--- src/rtl/iq_issue_ctrl_pkg.sv ---
// Shared constants for the issue queue: geometry, payload opcodes and the
// packed slot-word layout used by the control and payload halves.
package iq_issue_ctrl_pkg;

  localparam int IQ_DEPTH = 8;
  localparam int IQ_IW    = 3;
  localparam int IQ_NREG  = 32;
  localparam int IQ_RW    = 5;

  // Opcodes the payload storage decodes to choose rd or rs2 as its second register field.
  localparam logic [3:0] OP_ALU    = 4'h0;
  localparam logic [3:0] OP_ALUI   = 4'h1;
  localparam logic [3:0] OP_LOAD   = 4'h2;
  localparam logic [3:0] OP_STORE  = 4'h3;
  localparam logic [3:0] OP_BRANCH = 4'h4;

  localparam int SLOT_VALID_BIT = 0;
  localparam int SLOT_V1_BIT    = 1;
  localparam int SLOT_P1_BIT    = 2;
  localparam int SLOT_SRC1_LSB  = 3;
  localparam int SLOT_V2_BIT    = SLOT_SRC1_LSB + IQ_RW;
  localparam int SLOT_P2_BIT    = SLOT_V2_BIT + 1;
  localparam int SLOT_SRC2_LSB  = SLOT_P2_BIT + 1;
  localparam int SLOT_VDEST_BIT = SLOT_SRC2_LSB + IQ_RW;
  localparam int SLOT_DEST_LSB  = SLOT_VDEST_BIT + 1;
  localparam int SLOT_W         = SLOT_DEST_LSB + IQ_RW;

endpackage

--- src/rtl/iq_age_select.sv ---
// Oldest-ready picker: rotate the ready vector so head sits at bit 0,
// take the lowest set bit, then add head back to get the slot index.
module iq_age_select
  import iq_issue_ctrl_pkg::*;
#(
  parameter int DEPTH = IQ_DEPTH,
  parameter int IW    = IQ_IW
) (
  input  logic [DEPTH-1:0] ready,
  input  logic [IW-1:0]    head,
  output logic             any,
  output logic [IW-1:0]    sel
);

  logic [DEPTH-1:0] rot;
  logic [IW-1:0]    off;

  always_comb begin
    rot = '0;
    for (int k = 0; k < DEPTH; k++) begin
      rot[k] = ready[head + IW'(k)];
    end
    off = '0;
    for (int k = DEPTH - 1; k >= 0; k--) begin
      if (rot[k]) off = IW'(k);
    end
    any = |rot;
    sel = head + off;
  end

endmodule

--- src/rtl/iq_issue_ctrl.sv ---
// Issue-queue control: slot allocation, register busy table, source wakeup
// and oldest-ready selection; the payload storage follows alloc_slot/issue_slot.
module iq_issue_ctrl
  import iq_issue_ctrl_pkg::*;
#(
  parameter int DEPTH = IQ_DEPTH,
  parameter int IW    = IQ_IW,
  parameter int NREG  = IQ_NREG,
  parameter int RW    = IQ_RW
) (
  input  logic          clk,
  input  logic          rst,
  input  logic          flush,
  input  logic          d_valid,
  input  logic          d_v1,
  input  logic [RW-1:0] d_src1,
  input  logic          d_v2,
  input  logic [RW-1:0] d_src2,
  input  logic          d_vdest,
  input  logic [RW-1:0] d_dest,
  output logic          d_ready,
  output logic [IW-1:0] alloc_slot,
  input  logic          wb_valid,
  input  logic [RW-1:0] wb_dest,
  input  logic          e_stall,
  output logic          issue_valid,
  output logic [IW-1:0] issue_slot,
  output logic          cheio,
  output logic          vazio
);

  logic [IW-1:0]    head, tail;
  logic [DEPTH-1:0] valid;
  logic [DEPTH-1:0] v1, p1, v2, p2;
  logic [RW-1:0]    src1 [DEPTH];
  logic [RW-1:0]    src2 [DEPTH];
  logic [NREG-1:0]  busy;

  logic [DEPTH-1:0] ready;
  logic             any;
  logic [IW-1:0]    sel;
  logic             dispatch, do_issue, wb_hit, set_dest;
  logic             d_p1, d_p2;

  // A dispatching source is pending only if its register is busy and not
  // being written back in this very cycle; r0 is hard-wired ready.
  function automatic logic src_pending(input logic used, input logic [RW-1:0] src,
                                       input logic [NREG-1:0] bt, input logic wbv,
                                       input logic [RW-1:0] wbd);
    return used && bt[src] && !(wbv && (wbd == src)) && (src != '0);
  endfunction

  assign cheio      = (head == tail) && valid[head];
  assign vazio      = ~|valid;
  assign d_ready    = !cheio && !flush;
  assign alloc_slot = tail;

  assign dispatch = d_valid && d_ready;
  assign wb_hit   = wb_valid && (wb_dest != '0);
  assign set_dest = dispatch && d_vdest && (d_dest != '0);
  assign d_p1     = src_pending(d_v1, d_src1, busy, wb_valid, wb_dest);
  assign d_p2     = src_pending(d_v2, d_src2, busy, wb_valid, wb_dest);

  assign ready    = valid & ~(v1 & p1) & ~(v2 & p2);
  assign do_issue = any && !e_stall && !flush;

  iq_age_select #(.DEPTH(DEPTH), .IW(IW)) u_age_select (
    .ready (ready),
    .head  (head),
    .any   (any),
    .sel   (sel)
  );

  // Control state: pointers, valid bits, busy table and the issue register.
  always_ff @(posedge clk) begin
    if (rst || flush) begin
      head        <= '0;
      tail        <= '0;
      valid       <= '0;
      busy        <= '0;
      issue_valid <= 1'b0;
      issue_slot  <= '0;
    end else begin
      issue_valid <= do_issue;
      if (do_issue) begin
        issue_slot <= sel;
        valid[sel] <= 1'b0;
      end
      if (dispatch) begin
        valid[tail] <= 1'b1;
        tail        <= tail + IW'(1);
      end
      if (!valid[head] && (head != tail)) head <= head + IW'(1);
      if (wb_hit) busy[wb_dest] <= 1'b0;
      if (set_dest) busy[d_dest] <= 1'b1;
    end
  end

  // Per-slot source tags and pending bits; only meaningful while valid is set.
  always_ff @(posedge clk) begin
    for (int i = 0; i < DEPTH; i++) begin
      if (wb_hit && (src1[i] == wb_dest)) p1[i] <= 1'b0;
      if (wb_hit && (src2[i] == wb_dest)) p2[i] <= 1'b0;
    end
    if (dispatch) begin
      v1[tail]   <= d_v1;
      p1[tail]   <= d_p1;
      src1[tail] <= d_src1;
      v2[tail]   <= d_v2;
      p2[tail]   <= d_p2;
      src2[tail] <= d_src2;
    end
  end

endmodule

--- config.mk ---
export PLATFORM = asap7
export DESIGN_NAME = iq_issue_ctrl
export DESIGN_NICKNAME = d
export VERILOG_FILES = /design/src/rtl/iq_issue_ctrl_pkg.sv /design/src/rtl/iq_age_select.sv /design/src/rtl/iq_issue_ctrl.sv
export SDC_FILE = /design/constraint.sdc
export NUM_CORES = 1
export LEC_CHECK = 0
export CAP_MARGIN = 40
export CORE_MARGIN = 0.75
export CORE_UTILIZATION = 45
export CORNER = WC
export CTS_CLUSTER_DIAMETER = 20
export DETAILED_ROUTE_END_ITERATION = 7
export DONT_BUFFER_PORTS = 1
export PLACE_DENSITY = 0.71
export SYNTH_ARGS = -nofsm -noshare
export SYNTH_HDL_FRONTEND = slang
export SYNTH_SLANG_ARGS = --single-unit
--- constraint.sdc ---
# times in ps, capacitances in fF
create_clock -name clk -period 1210 [get_ports clk]
set_input_delay 242 -clock clk [delete_from_list [all_inputs] [get_ports clk]]
set_output_delay 242 -clock clk [all_outputs]
set_load 1 [all_outputs]
# == After elaboration in Yosys (flattened, before gate mapping) ==
# Memory sizes are Yosys's and may differ from the RTL's.
# Cells that the tools add are included.
# classes
n_addsub,9
multipliers,0
div_mod_pow,0
n_lt_le_gt_ge,18
n_eq_ne,20
shift,0
muxes,68
bitwise_logic,12
reduce_logical,51
# op_table
cell,n
32-bit 2-to-1 mux,3
5-bit equality test,18
8-bit bitwise AND,5
"3-bit by 4-bit less-than comparator with 1-bit output, second input constant",10
8-bit 2-to-1 mux,5
1-bit logical AND,37
1-bit 2-to-1 mux,33
32-bit bitwise AND,1
8-bit bitwise mux,4
32-bit NOT,1
32-bit OR,1
1-bit binary-select mux with 3-bit select,9
"5-bit by 6-bit less-than comparator with 1-bit output, second input constant",4
3-bit 2-to-1 mux,8
8-bit NOT,3
5-bit nonzero test,4
8-bit OR reduction,2
"3-bit adder, second input constant",4
1-bit binary-select mux with 5-bit select,2
1-bit demux with 5-bit select,2
"5-bit by 1-bit >= comparator with 1-bit output, second input constant",2
8-bit OR,1
1-bit zero test,7
"3-bit by 1-bit adder with 3-bit output, second input constant",2
other kinds (7),10
# word_totals
ff_bits,82
latchBits,0
mem_bits_rw,80
mem_bits_ro,0
input_bits,29
out_inout_bits,10
elab_cells,190
n_memories,2
# mem_list
memory,depth,word_bits,read_ports,rd_ports_with_merged_regs,wr,line_no,text
src1,8,5,8,0,1,iq_issue_ctrl.sv:35,logic [RW-1:0] src1 [DEPTH];
src2,8,5,8,0,1,iq_issue_ctrl.sv:36,logic [RW-1:0] src2 [DEPTH];

# == Longest topological paths before layout ==
# Gate-level depths: netlist (run 1).
# depth
depth_word,25
mapped_depth,14

# == Cells and area by module ==
# A second synthesis (run 1) with hierarchy kept.
# hier_totals
hier_cells,1092
area_unflattened_um2,142.694
# modules_own_cells
mod,instances,cells_each,area_each_um2
iq_issue_ctrl,1,991,130.958
iq_age_select,1,101,11.737

# == Worst setup path before layout (run 1) ==
# OpenSTA, ideal clock, no wires.
# synth_path
path_kind,reg-to-reg
startpoint,register head[1]
endpoint,register issue_slot[2]
setup_time_ps,27.3
t_arrival_ps,727.7
t_required_ps,1182.7
path_slack_ps,455.0
stages_incl_launch_ff,15
n_path_buf,4
cell_sequence,DFFHQNx1 BUFx12f BUFx12f OR4x1 AO33x2 AO211x2 OA21x2 OR3x1 AO21x1 BUFx6f FAx1 XNOR2x2 XOR2x2 OA211x2 BUFx3
# synth_via
elab_chain_cells,12
# synth_lines
element,line_no,text
from (decl),iq_issue_ctrl.sv:32,"logic [IW-1:0] head, tail;"
from (signal assigned),iq_issue_ctrl.sv:93,if (!valid[head] && (head != tail)) head <= head + IW'(1);
3-bit adder,iq_age_select.sv:21,rot[k] = ready[head + IW'(k)];
1-bit binary-select mux with 3-bit select,iq_age_select.sv:21,
1-bit 2-to-1 mux (implied by the code),iq_age_select.sv:21,
3-bit 2-to-1 mux (8 in a row),iq_age_select.sv:25,if (rot[k]) off = IW'(k);
3-bit adder,iq_age_select.sv:28,sel = head + off;
to (signal assigned),iq_issue_ctrl.sv:86,issue_slot <= sel;
to (decl),iq_issue_ctrl.sv:27,"output logic [IW-1:0] issue_slot,"
# Several ways; a longest one is shown, not always the timed one. The select of a mux whose other input is x is not followed.
# A chain may end at the register's enable or synchronous reset.

# == Final worst setup path (run 1) ==
# layout_path
startpoint,register head[1]
endpoint,register valid[4]
# layout_via
elab_chain_cells,22
# layout_lines
element,line_no,text
3-bit adder,iq_age_select.sv:21,
1-bit binary-select mux with 3-bit select,iq_age_select.sv:21,
1-bit 2-to-1 mux (implied by the code),iq_age_select.sv:21,
3-bit 2-to-1 mux (8 in a row),iq_age_select.sv:25,
3-bit adder (*),iq_age_select.sv:28,
named net sel[1],iq_issue_ctrl.sv:41,logic [IW-1:0] sel;
3-bit by 4-bit less-than comparator with 1-bit output (implied by the code) / 3-bit by 1-bit >= comparator with 1-bit output (equally long branches),iq_issue_ctrl.sv:87,valid[sel] <= 1'b0;
1-bit logical AND (implied by the code),iq_issue_ctrl.sv:87,
1-bit 2-to-1 mux (implied by the code),iq_issue_ctrl.sv:87,
1-bit demux with 3-bit select (*),iq_issue_ctrl.sv:87,
8-bit NOT (no source line) (*),n/a,
8-bit bitwise AND (no source line) (*),n/a,
8-bit 2-to-1 mux (*),iq_issue_ctrl.sv:85,if (do_issue) begin
8-bit 2-to-1 mux (*),iq_issue_ctrl.sv:76,if (rst || flush) begin
8-bit OR (no source line),n/a,
8-bit 2-to-1 mux (*),iq_issue_ctrl.sv:89,if (dispatch) begin
to (signal assigned),iq_issue_ctrl.sv:79,valid <= '0;
"to (signal, indexed assignment)",iq_issue_ctrl.sv:87,
"to (signal, indexed assignment)",iq_issue_ctrl.sv:90,valid[tail] <= 1'b1;
to (decl),iq_issue_ctrl.sv:33,logic [DEPTH-1:0] valid;
# Mark *: on every way through the listed nets, which the timed path passes. The rest lies on a longest branch. The select of a mux whose other input is x is not followed.

==> reports/metrics.yaml, run 1 <==
crit_fanout: 17
worstPathRequired_ps: 1312
switching_share_pct: 24.93
rsz0062_at_grt: "no"
io_buffer_count: 0
dieWidth_um: 18.86
slowest_stage: "DFFHQNx1"
dpl.cell_count: 1089
ctsHoldBuffers: 0
critPathLaunchType: "flip-flop"
critPathMaxStageDelay_ps: 175
grtUsageTotal_pct: 9.329
critical_path.most_common_cell: "OR4x1"
hp-class: "flip-flop to flip-flop"
fin_setup_tns_ps: 0
internal-power_mw: 0.2419
clkTransAtPathRegs_ps: 28
drc: 0
cts_setup_buffers: 0
min_period_over_period_pct: 70.99
dieArea_um2: 355.7
p_total_mw: 0.3244
critPathBufInv: 3
pwr-share-clk_pct: 34.0
p_switching_mw: 0.08088
cp_cell_sequence: "INVx3 > OR4x1 > AND3x1 > OR4x1 > OA21x2 > OR3x1 > AO21x1 > FAx1 > BUFx2 > INVx1 > NAND2x1 > OA31x2"
skew_ps: 11.77
relSlewSlack_pct: 27.27
clock_latency_ps: 128
core-area_um2: 299.5
final_antenna_net_count: 0
fin_crit_ps: 859.0
synthesis.instances: 1027
place_hpwl_mm: 1.782
io_pins: 39
drtIter0Drc: 211
wl_per_cell_um: 2.442
ys_seq_elements: 161
first_pass_iters: 4
yosys_warnings: 1
die_height_um: 18.86
run_status: "finished, final reports clean"
grt_max_degree: 31
power.leakage_nw: 1680
yosysUniqueCellTypes: 46
maxSlewViolCount: 0
finalSetupViolCount: 0
crit_path_end_kind: "flip-flop"
synth_nets: 1057
cts_resized: 0
routabilityCongestion: 0.5524
synthesis.area_um2: 135.6
fillers: 1421
diodes: 0
nNetsFinal: 1010
clkSinkCount: 161
stdcell_count: 1121
vias: 8912
grt_pass1_wl_mm: 4.197
comb_power_share_pct: 18.5
ir_drop_mv: 1.014
hold_slack_ps: 98.26
vias_per_cell: 7.950
cts_tree: "done"
worstMarginPinSlew_ps: 232.7
avgSynthCellArea_um2: 0.1320
crit_type: "flip-flop to flip-flop"
cp_top_family: "simple AND/OR/NAND/NOR gates"
synth_seq_area_share_pct: 34.62
hold_violations: 0
tritoncts.num_buffers: 17
arrival_ps: 961
areaGrowthSynthToFinish_pct: 2.419
pwr-share-seq_pct: 47.5
grt_pass1_vias: 7916
num_rows: 64
cap_violations: 0
ctsHtreeMaxLevel: 4
clock.fmax_ghz: 1.164
cellPowerDensity_nw_per_um2: 2336
wirelength_mm: 2.737
root_buffer: "BUFx4"
layout-drive-gt1-share_pct: 35.75
grt_overflow_total: 0
initial_core_util_pct: 45.27
cts_buffer_depth: 2
-- state kept, by name (all words and copies together) (netlist names) --
name         flops
alloc_slot       3
busy            31
head             3
issue_slot       3
issue_valid      1
p1               8
p2               8
src1            40
src2            40
v1               8
v2               8
valid            8
-- worst min-delay path: cells and delay by family, from the launching register on --
family | cells | cell delay [ps]
flip-flops | 1 | 78
AO/OA/AOI/OAI | 2 | 42
-- cells in the final DEF (no fill, tap or decap), drive strengths merged, types with 4 or more instances in the layout --
master	count
DFFHQN	161
XOR2	87
OR2	9
NAND2	121
OR4	24
NOR2	71
OA211	29
NAND3	7
BUF	32
AND5	18
AND3	33
OR3	28
INV	52
AO21	100
OA31	8
AOI21	13
XNOR2	10
OA21	121
OAI21	6
AND4	4
AND2	33
AOI211	4
-- per-stage QoR --
stage	worst slack [ps]	util (%)	instance area (µm²)
after global placement	370.1	44.56	133.5
after CTS	357.4	46.37	138.9
after floorplan	455.0	-	135.6
final	351.0	46.37	138.9
after global routing	322.2	46.37	138.9
after detailed placement	360.0	44.56	133.5
-- Yosys cell counts (all sizes together) --
master,instances,share of area (%)
AND2,33,2.1
AND3,33,2.1
AND4,4,0.31
AND5,18,1.5
AO21,100,6.5
AO211,1,0.17
AO22,1,0.097
AO221,3,0.32
AO222,1,0.13
AO31,1,0.17
AO32,3,0.26
AO33,3,0.32
AOI21,13,1.1
AOI211,4,0.52
AOI22,3,0.32
AOI221,1,0.15
BUF,76,4.9
DFFHQN,161,35
FA,1,0.15
INV,43,1.4
NAND2,121,7.8
NAND3,7,0.92
NOR2,71,4.6
OA21,121,9.1
OA211,29,2.5
OA31,8,1.3
OAI21,6,0.52
OAI22,2,0.22
OR2,9,0.62
OR3,28,1.8
OR4,24,1.9
OR5,1,0.086
XNOR2,10,1.2
XOR2,87,10
-- power by group through the flow --
stage / Clock [mW] / Combinational [mW] / Sequential [mW]
floorplan: 0 / 0.0605 / 0.157
global placement: 0 / 0.0592 / 0.158
detailed placement: 0 / 0.0596 / 0.158
CTS: 0.111 / 0.0598 / 0.154
global route: 0.116 / 0.0625 / 0.155
finish: 0.110 / 0.0600 / 0.154
-- layer usage --
layer / GRT usage [%] / vias up / share of wire, % / wire, µm
M1: - / 3432 / - / -
M2: 21.66 / 4975 / 39 / 1074
M3: 19.42 / 444 / 51 / 1383
M4: 1.830 / 61 / 7.9 / 216
M5: 2.208 / 0 / 2.3 / 62
M6: 0 / 0 / 0 / 0
M7: 0 / - / 0 / 0
-- worst paths after layout --
| path | start | to | slack [ps] | depth (start not counted) |
|---|---|---|---|---|
| max | head[1]$_SDFFE_PP0P_ | valid[4]$_SDFF_PP0_ | 351 | 12 |
| min | busy[1]$_SDFF_PP0_ | busy[1]$_SDFF_PP0_ | 98 | 2 |
| max reg2reg | head[1]$_SDFFE_PP0P_ | valid[4]$_SDFF_PP0_ | 351 | 12 |
| min reg2reg | busy[1]$_SDFF_PP0_ | busy[1]$_SDFF_PP0_ | 98 | 2 |
-- cell families (layout without fill, tap and decap cells) --
kind of cell	Yosys count	after routing	share of synthesized area, %
buffers and inverters	119	85	6.279
XOR/XNOR	97	97	11.47
AND/OR/NAND/NOR	349	349	23.81
adder cells (fa/ha/maj)	1	1	0.1505
AO/OA/AOI/OAI	300	300	23.66
flip-flops	161	161	34.62
-- layout make-up --
| cell class | instances | area, µm² | share of cell area, % |
|---|---|---|---|
| multi-input cells | 747 | 80.15 | 57.71 |
| flip-flops and latches | 161 | 46.95 | 33.80 |
| clock buffers | 22 | 4.359 | 3.139 |
| well taps | 128 | 3.732 | 2.687 |
| inverters | 43 | 1.910 | 1.375 |
| clock inverters | 10 | 1.064 | 0.7663 |
| repair buffers | 10 | 0.7290 | 0.5249 |
No activity file was read; power rests on OpenSTA's default activity.
==> inputs of run 2 (changes only) <==
==> constraint.sdc (replaced) <==
# times in ps, capacitances in fF
create_clock -name clk -period 800 [get_ports clk]
set_input_delay 160 -clock clk [delete_from_list [all_inputs] [get_ports clk]]
set_output_delay 160 -clock clk [all_outputs]
set_load 1 [all_outputs]
==> run 2 against run 1 <==
Via count up 0.34%. Clock power up 60%. Critical endpoint is now valid[6]$_SDFF_PP0_. Critical path type unchanged. Wire length down 0.77%. Global-route usage about the same.
==> reports/metrics.yaml, run 2 (synthesis gave the netlist of run 1 again) <==
fillers: 1431
min_period_over_period_pct: 97.84
grt_pass1_wl_mm: 4.184
ctsHtreeMaxLevel: 4
initial_core_util_pct: 45.27
wirelength_mm: 2.716
clkSinkCount: 161
arrival_ps: 887
grt_pass1_vias: 8095
wl_m3_mm: 1.374
layout-drive-gt1-share_pct: 36.07
fin_setup_tns_ps: 0
die_height_um: 18.86
clock_latency_ps: 127
final_antenna_net_count: 0
critPathLaunchType: "flip-flop"
cap_violations: 0
root_buffer: "BUFx4"
wl_m4_um: 216
ctsHoldBuffers: 0
vias: 8942
grt_overflow_total: 0
cts_setup_buffers: 0
areaGrowthSynthToFinish_pct: 3.182
reg_top3: "src1: 40 flops, src2: 40 flops, busy: 31 flops"
hold_violations: 0
clkTransAtPathRegs_ps: 26
skew_ps: 8.551
num_rows: 64
cts_resized: 0
final_util_pct: 46.71
core-area_um2: 299.5
worstPathRequired_ps: 904
cts_buffer_depth: 2
grtUsageTotal_pct: 9.299
crit_type: "flip-flop to flip-flop"
grt_max_degree: 35
maxSlewViolCount: 0
drc: 0
ir_drop_mv: 1.396
run_status: "finished, final reports clean"
dieArea_um2: 355.7
wl_per_cell_um: 2.412
relSlewSlack_pct: 29.85
diodes: 0
dieWidth_um: 18.86
final_common_cell: "DFFHQNx1"
clock.fmax_ghz: 1.278
post-place-ws_ps: 26.29
cellPowerDensity_nw_per_um2: 3562
io_pins: 39
vias_per_cell: 7.941
wl_m2_mm: 1.038
routabilityCongestion: 0.5590
finalSetupViolCount: 0
worst_slack_ps: 17.29
crit_path_end_kind: "flip-flop"
nNetsFinal: 1015
crit_fanout: 10
hp-class: "primary input to flip-flop"
place_hpwl_mm: 1.813
drtIter0Drc: 182
final_cell_mix: "161 x DFFHQNx1, 121 x OA21x2, 121 x NAND2x1"
rsz0062_at_grt: "no"
fin_crit_ps: 782.7
stdcell_count: 1126
power.leakage_nw: 1702
io_buffer_count: 0
dpl.cell_count: 1094
tritoncts.num_buffers: 17
worstMarginPinSlew_ps: 224.5
first_pass_iters: 4
cts_tree: "done"
## run 2: cell count changes in the layout (fill, tap and decap cells not counted)
cell          change
BUFx24            +1
INVx6             +3
INVx3             -3
BUFx3             +6
CKINVDCx6p67      +1
BUFx4f            -3
BUFx10            -1
BUFx6f            +1
## run 2: final timing paths
check | from | end | slack (ps) | cells after the start
worst min-delay path | d_src2[2] | src2[0][2]$_DFFE_PP_ | 42 | 1
worst max-delay path | head[1]$_SDFFE_PP0P_ | valid[6]$_SDFF_PP0_ | 17 | 11
worst min register to register | v2[7]$_DFFE_PP_ | v2[7]$_DFFE_PP_ | 99 | 2
worst max register to register | head[1]$_SDFFE_PP0P_ | valid[6]$_SDFF_PP0_ | 17 | 11
## run 2: cell type report
type                    instances  area [µm²]  area share [%]
repair buffers                 15       1.254          0.8961
clock inverters                11       1.545           1.105
multi-input cells             747       80.15           57.28
clock buffers                  21       4.389           3.136
inverters                      43       1.910           1.365
flip-flops and latches        161       46.95           33.55
well taps                     128       3.732           2.668
## run 2: where the power goes
part	internal (mW)	switching, mW
combinational	0.0556	0.0334
clock	0.0974	0.0781
sequential	0.217	0.0150
## run 2: critical path, stage by stage, from the launching register on
cell and delay [ps]:
DFFHQNx1 110, BUFx2 68, OR4x1 84, AO33x2 75
AO211x2 41, OA21x2 28, OR3x1 52, AO21x1 62
FAx1 98, BUFx2 62, NAND2x1 29, OA31x2 45
## run 2: layer usage
layer / vias up / global-route usage [%] / share of wire (%)
M7: - / 0 / 0
M3: 446 / 19.79 / 51
M4: 86 / 2.059 / 8.0
M5: 0 / 2.618 / 3.2
M2: 4968 / 20.48 / 38
M6: 0 / 0 / 0
M1: 3442 / - / -
## run 2: through the flow
| step | area [µm²] | power, mW | hold slack [ps] |
|---|---|---|---|
| floorplan | 135.6 | 0.3279 | 94.49 |
| global placement | 134.0 | 0.3277 | 96.40 |
| detailed placement | 134.0 | 0.3285 | 99.17 |
| CTS | 139.9 | 0.4998 | 38.52 |
| global route | 139.9 | 0.5115 | 32.05 |
| finish | 139.9 | 0.4985 | 42.00 |
==> inputs of run 3 (changes only) <==
--- a/config.mk
+++ b/config.mk
@@ -12,7 +12,7 @@
 export CTS_CLUSTER_DIAMETER = 20
 export DETAILED_ROUTE_END_ITERATION = 7
 export DONT_BUFFER_PORTS = 1
-export PLACE_DENSITY = 0.71
+export PLACE_DENSITY = 0.73
 export SYNTH_ARGS = -nofsm -noshare
 export SYNTH_HDL_FRONTEND = slang
 export SYNTH_SLANG_ARGS = --single-unit
==> constraint.sdc (replaced) <==
# times in ps, capacitances in fF
create_clock -name clk -period 720 [get_ports clk]
set_input_delay 144 -clock clk [delete_from_list [all_inputs] [get_ports clk]]
set_output_delay 144 -clock clk [all_outputs]
set_load 1 [all_outputs]
==> run 3 against run 2 <==
Global-route usage is essentially flat. Power rose by 13%. Design area increased by 1.7%. Sequential share of layout area fell by 0.56 points. Fmax grew 9.9%. Critical endpoint is now valid[1]$_SDFF_PP0_.
==> reports/metrics.yaml, run 3 (synthesis gave the netlist of run 1 again) <==
rrSetupSlack_ps: 8
clkSinkCount: 161
wirelength_mm: 2.714
power.leakage_nw: 1763
cts_tree: "done"
drtIter0Drc: 216
nNetsFinal: 1036
grt_max_degree: 32
critPathBufInv: 1
cap_violations: 0
skew_ps: 10.31
vias_per_cell: 7.789
crit_type: "flip-flop to flip-flop"
slowest_stage: "DFFHQNx1"
placed_cell_area_um2: 135.5
fin_crit_ps: 712.0
critical_path.most_common_cell: "XNOR2x2"
critPathMaxStageDelay_ps: 110
root_buffer: "BUFx4"
grt_overflow_total: 0
worstMarginPinSlew_ps: 201.1
maxSlewViolCount: 0
reg_top3: "src1: 40 flops, src2: 40 flops, busy: 31 flops"
routabilityCongestion: 0.5640
io_buffer_count: 0
relSlewSlack_pct: 37.15
crit_path_end_kind: "flip-flop"
final_common_cell: "DFFHQNx1"
ctsHtreeMaxLevel: 4
initial_core_util_pct: 45.27
worst_slack_ps: 7.958
areaGrowthSynthToFinish_pct: 4.924
cp_cell_sequence: "BUFx3 > XNOR2x2 > AND2x4 > AO33x2 > AO211x2 > OA21x2 > OR3x1 > AO21x2 > FAx1 > XNOR2x2 > XOR2x2 > OA31x2"
drc: 0
crit_fanout: 5
place_hpwl_mm: 1.833
layout-drive-gt1-share_pct: 37.52
grt_pass1_wl_mm: 4.212
ir_drop_mv: 1.488
final_util_pct: 47.50
cellPowerDensity_nw_per_um2: 3963
dieArea_um2: 355.7
num_rows: 64
worstPathRequired_ps: 822
critPathLaunchType: "flip-flop"
hp-class: "primary input to flip-flop"
final_antenna_net_count: 0
clkTransAtPathRegs_ps: 27
post-place-ws_ps: -5.619
vias: 8926
die_height_um: 18.86
ctsHoldBuffers: 0
fillers: 1419
clock_latency_ps: 126
grt_pass1_vias: 8017
core-area_um2: 299.5
run_status: "finished, final reports clean"
p_total_mw: 0.5639
min_period_over_period_pct: 98.89
clock.fmax_ghz: 1.404
final_area_um2: 142.3
io_pins: 39
tritoncts.num_buffers: 17
cp_top_family: "compound AO/OA/AOI/OAI gates"
wl_per_cell_um: 2.368
first_pass_iters: 4
rsz0062_at_grt: "yes"
final_cell_mix: "161 x DFFHQNx1, 121 x OA21x2, 120 x NAND2x1"
hold_slack_ps: 25.87
cts_buffer_depth: 2
hold_violations: 0
dieWidth_um: 18.86
arrival_ps: 814
finalSetupViolCount: 0
diodes: 0
grtUsageTotal_pct: 9.276
## run 3: changes by cell type in the layout (fill, tap and decap cells not counted), sizes merged
| cell | previous run | this run |
|---|---|---|
| INV | 52 | 51 |
| BUF | 36 | 57 |
## run 3: cell type report
cell class	count	area (µm²)	share of cell area (%)
Clock inverter	10	1.443	1.014
Clock buffer	21	4.797	3.371
Timing Repair Buffer	36	3.062	2.152
Multi-Input combinational cell	747	80.39	56.50
Tap cell	128	3.732	2.623
Inverter	43	1.910	1.342
Sequential cell	161	46.95	33.00
## run 3: worst paths after layout
check,from,to,cells past startpoint
setup reg to reg,head[1]$_SDFFE_PP0P_,valid[1]$_SDFF_PP0_,12
hold reg to reg,busy[1]$_SDFF_PP0_,busy[1]$_SDFF_PP0_,2
hold / removal,d_src1[0],src1[0][0]$_DFFE_PP_,1
setup / recovery,head[1]$_SDFFE_PP0P_,valid[1]$_SDFF_PP0_,12
## run 3: repair_timing
action                     in CTS  in global routing
setup endpoints to repair       6                  9
resized for setup               0                 10
setup buffers                   2                  1
pin swaps                       1                  8
## run 3: where the power goes
group          internal (mW)  switching [mW]
clock network          0.118          0.0860
logic                 0.0624          0.0376
registers              0.241          0.0164
total                  0.422           0.140
## run 3: routing by layer
metal	wire [µm]	part of all wire, %	up-vias	global-route usage (%)
M1	-	-	3483	-
M5	67	2.5	0	2.287
M7	0	0	-	0
M2	1051	39	4934	20.63
M6	0	0	0	0
M3	1384	51	443	19.83
M4	211	7.8	66	2.016
## run 3: stage by stage
| step | TNS [ps] | instances |
|---|---|---|
| CTS | 0 | 1145 |
| detailed placement | -29.68 | 1112 |
| global route | -34.86 | 1146 |
| floorplan | -124.3 | 1027 |
| finish | 0 | 1146 |
| global placement | -8.161 | 1112 |
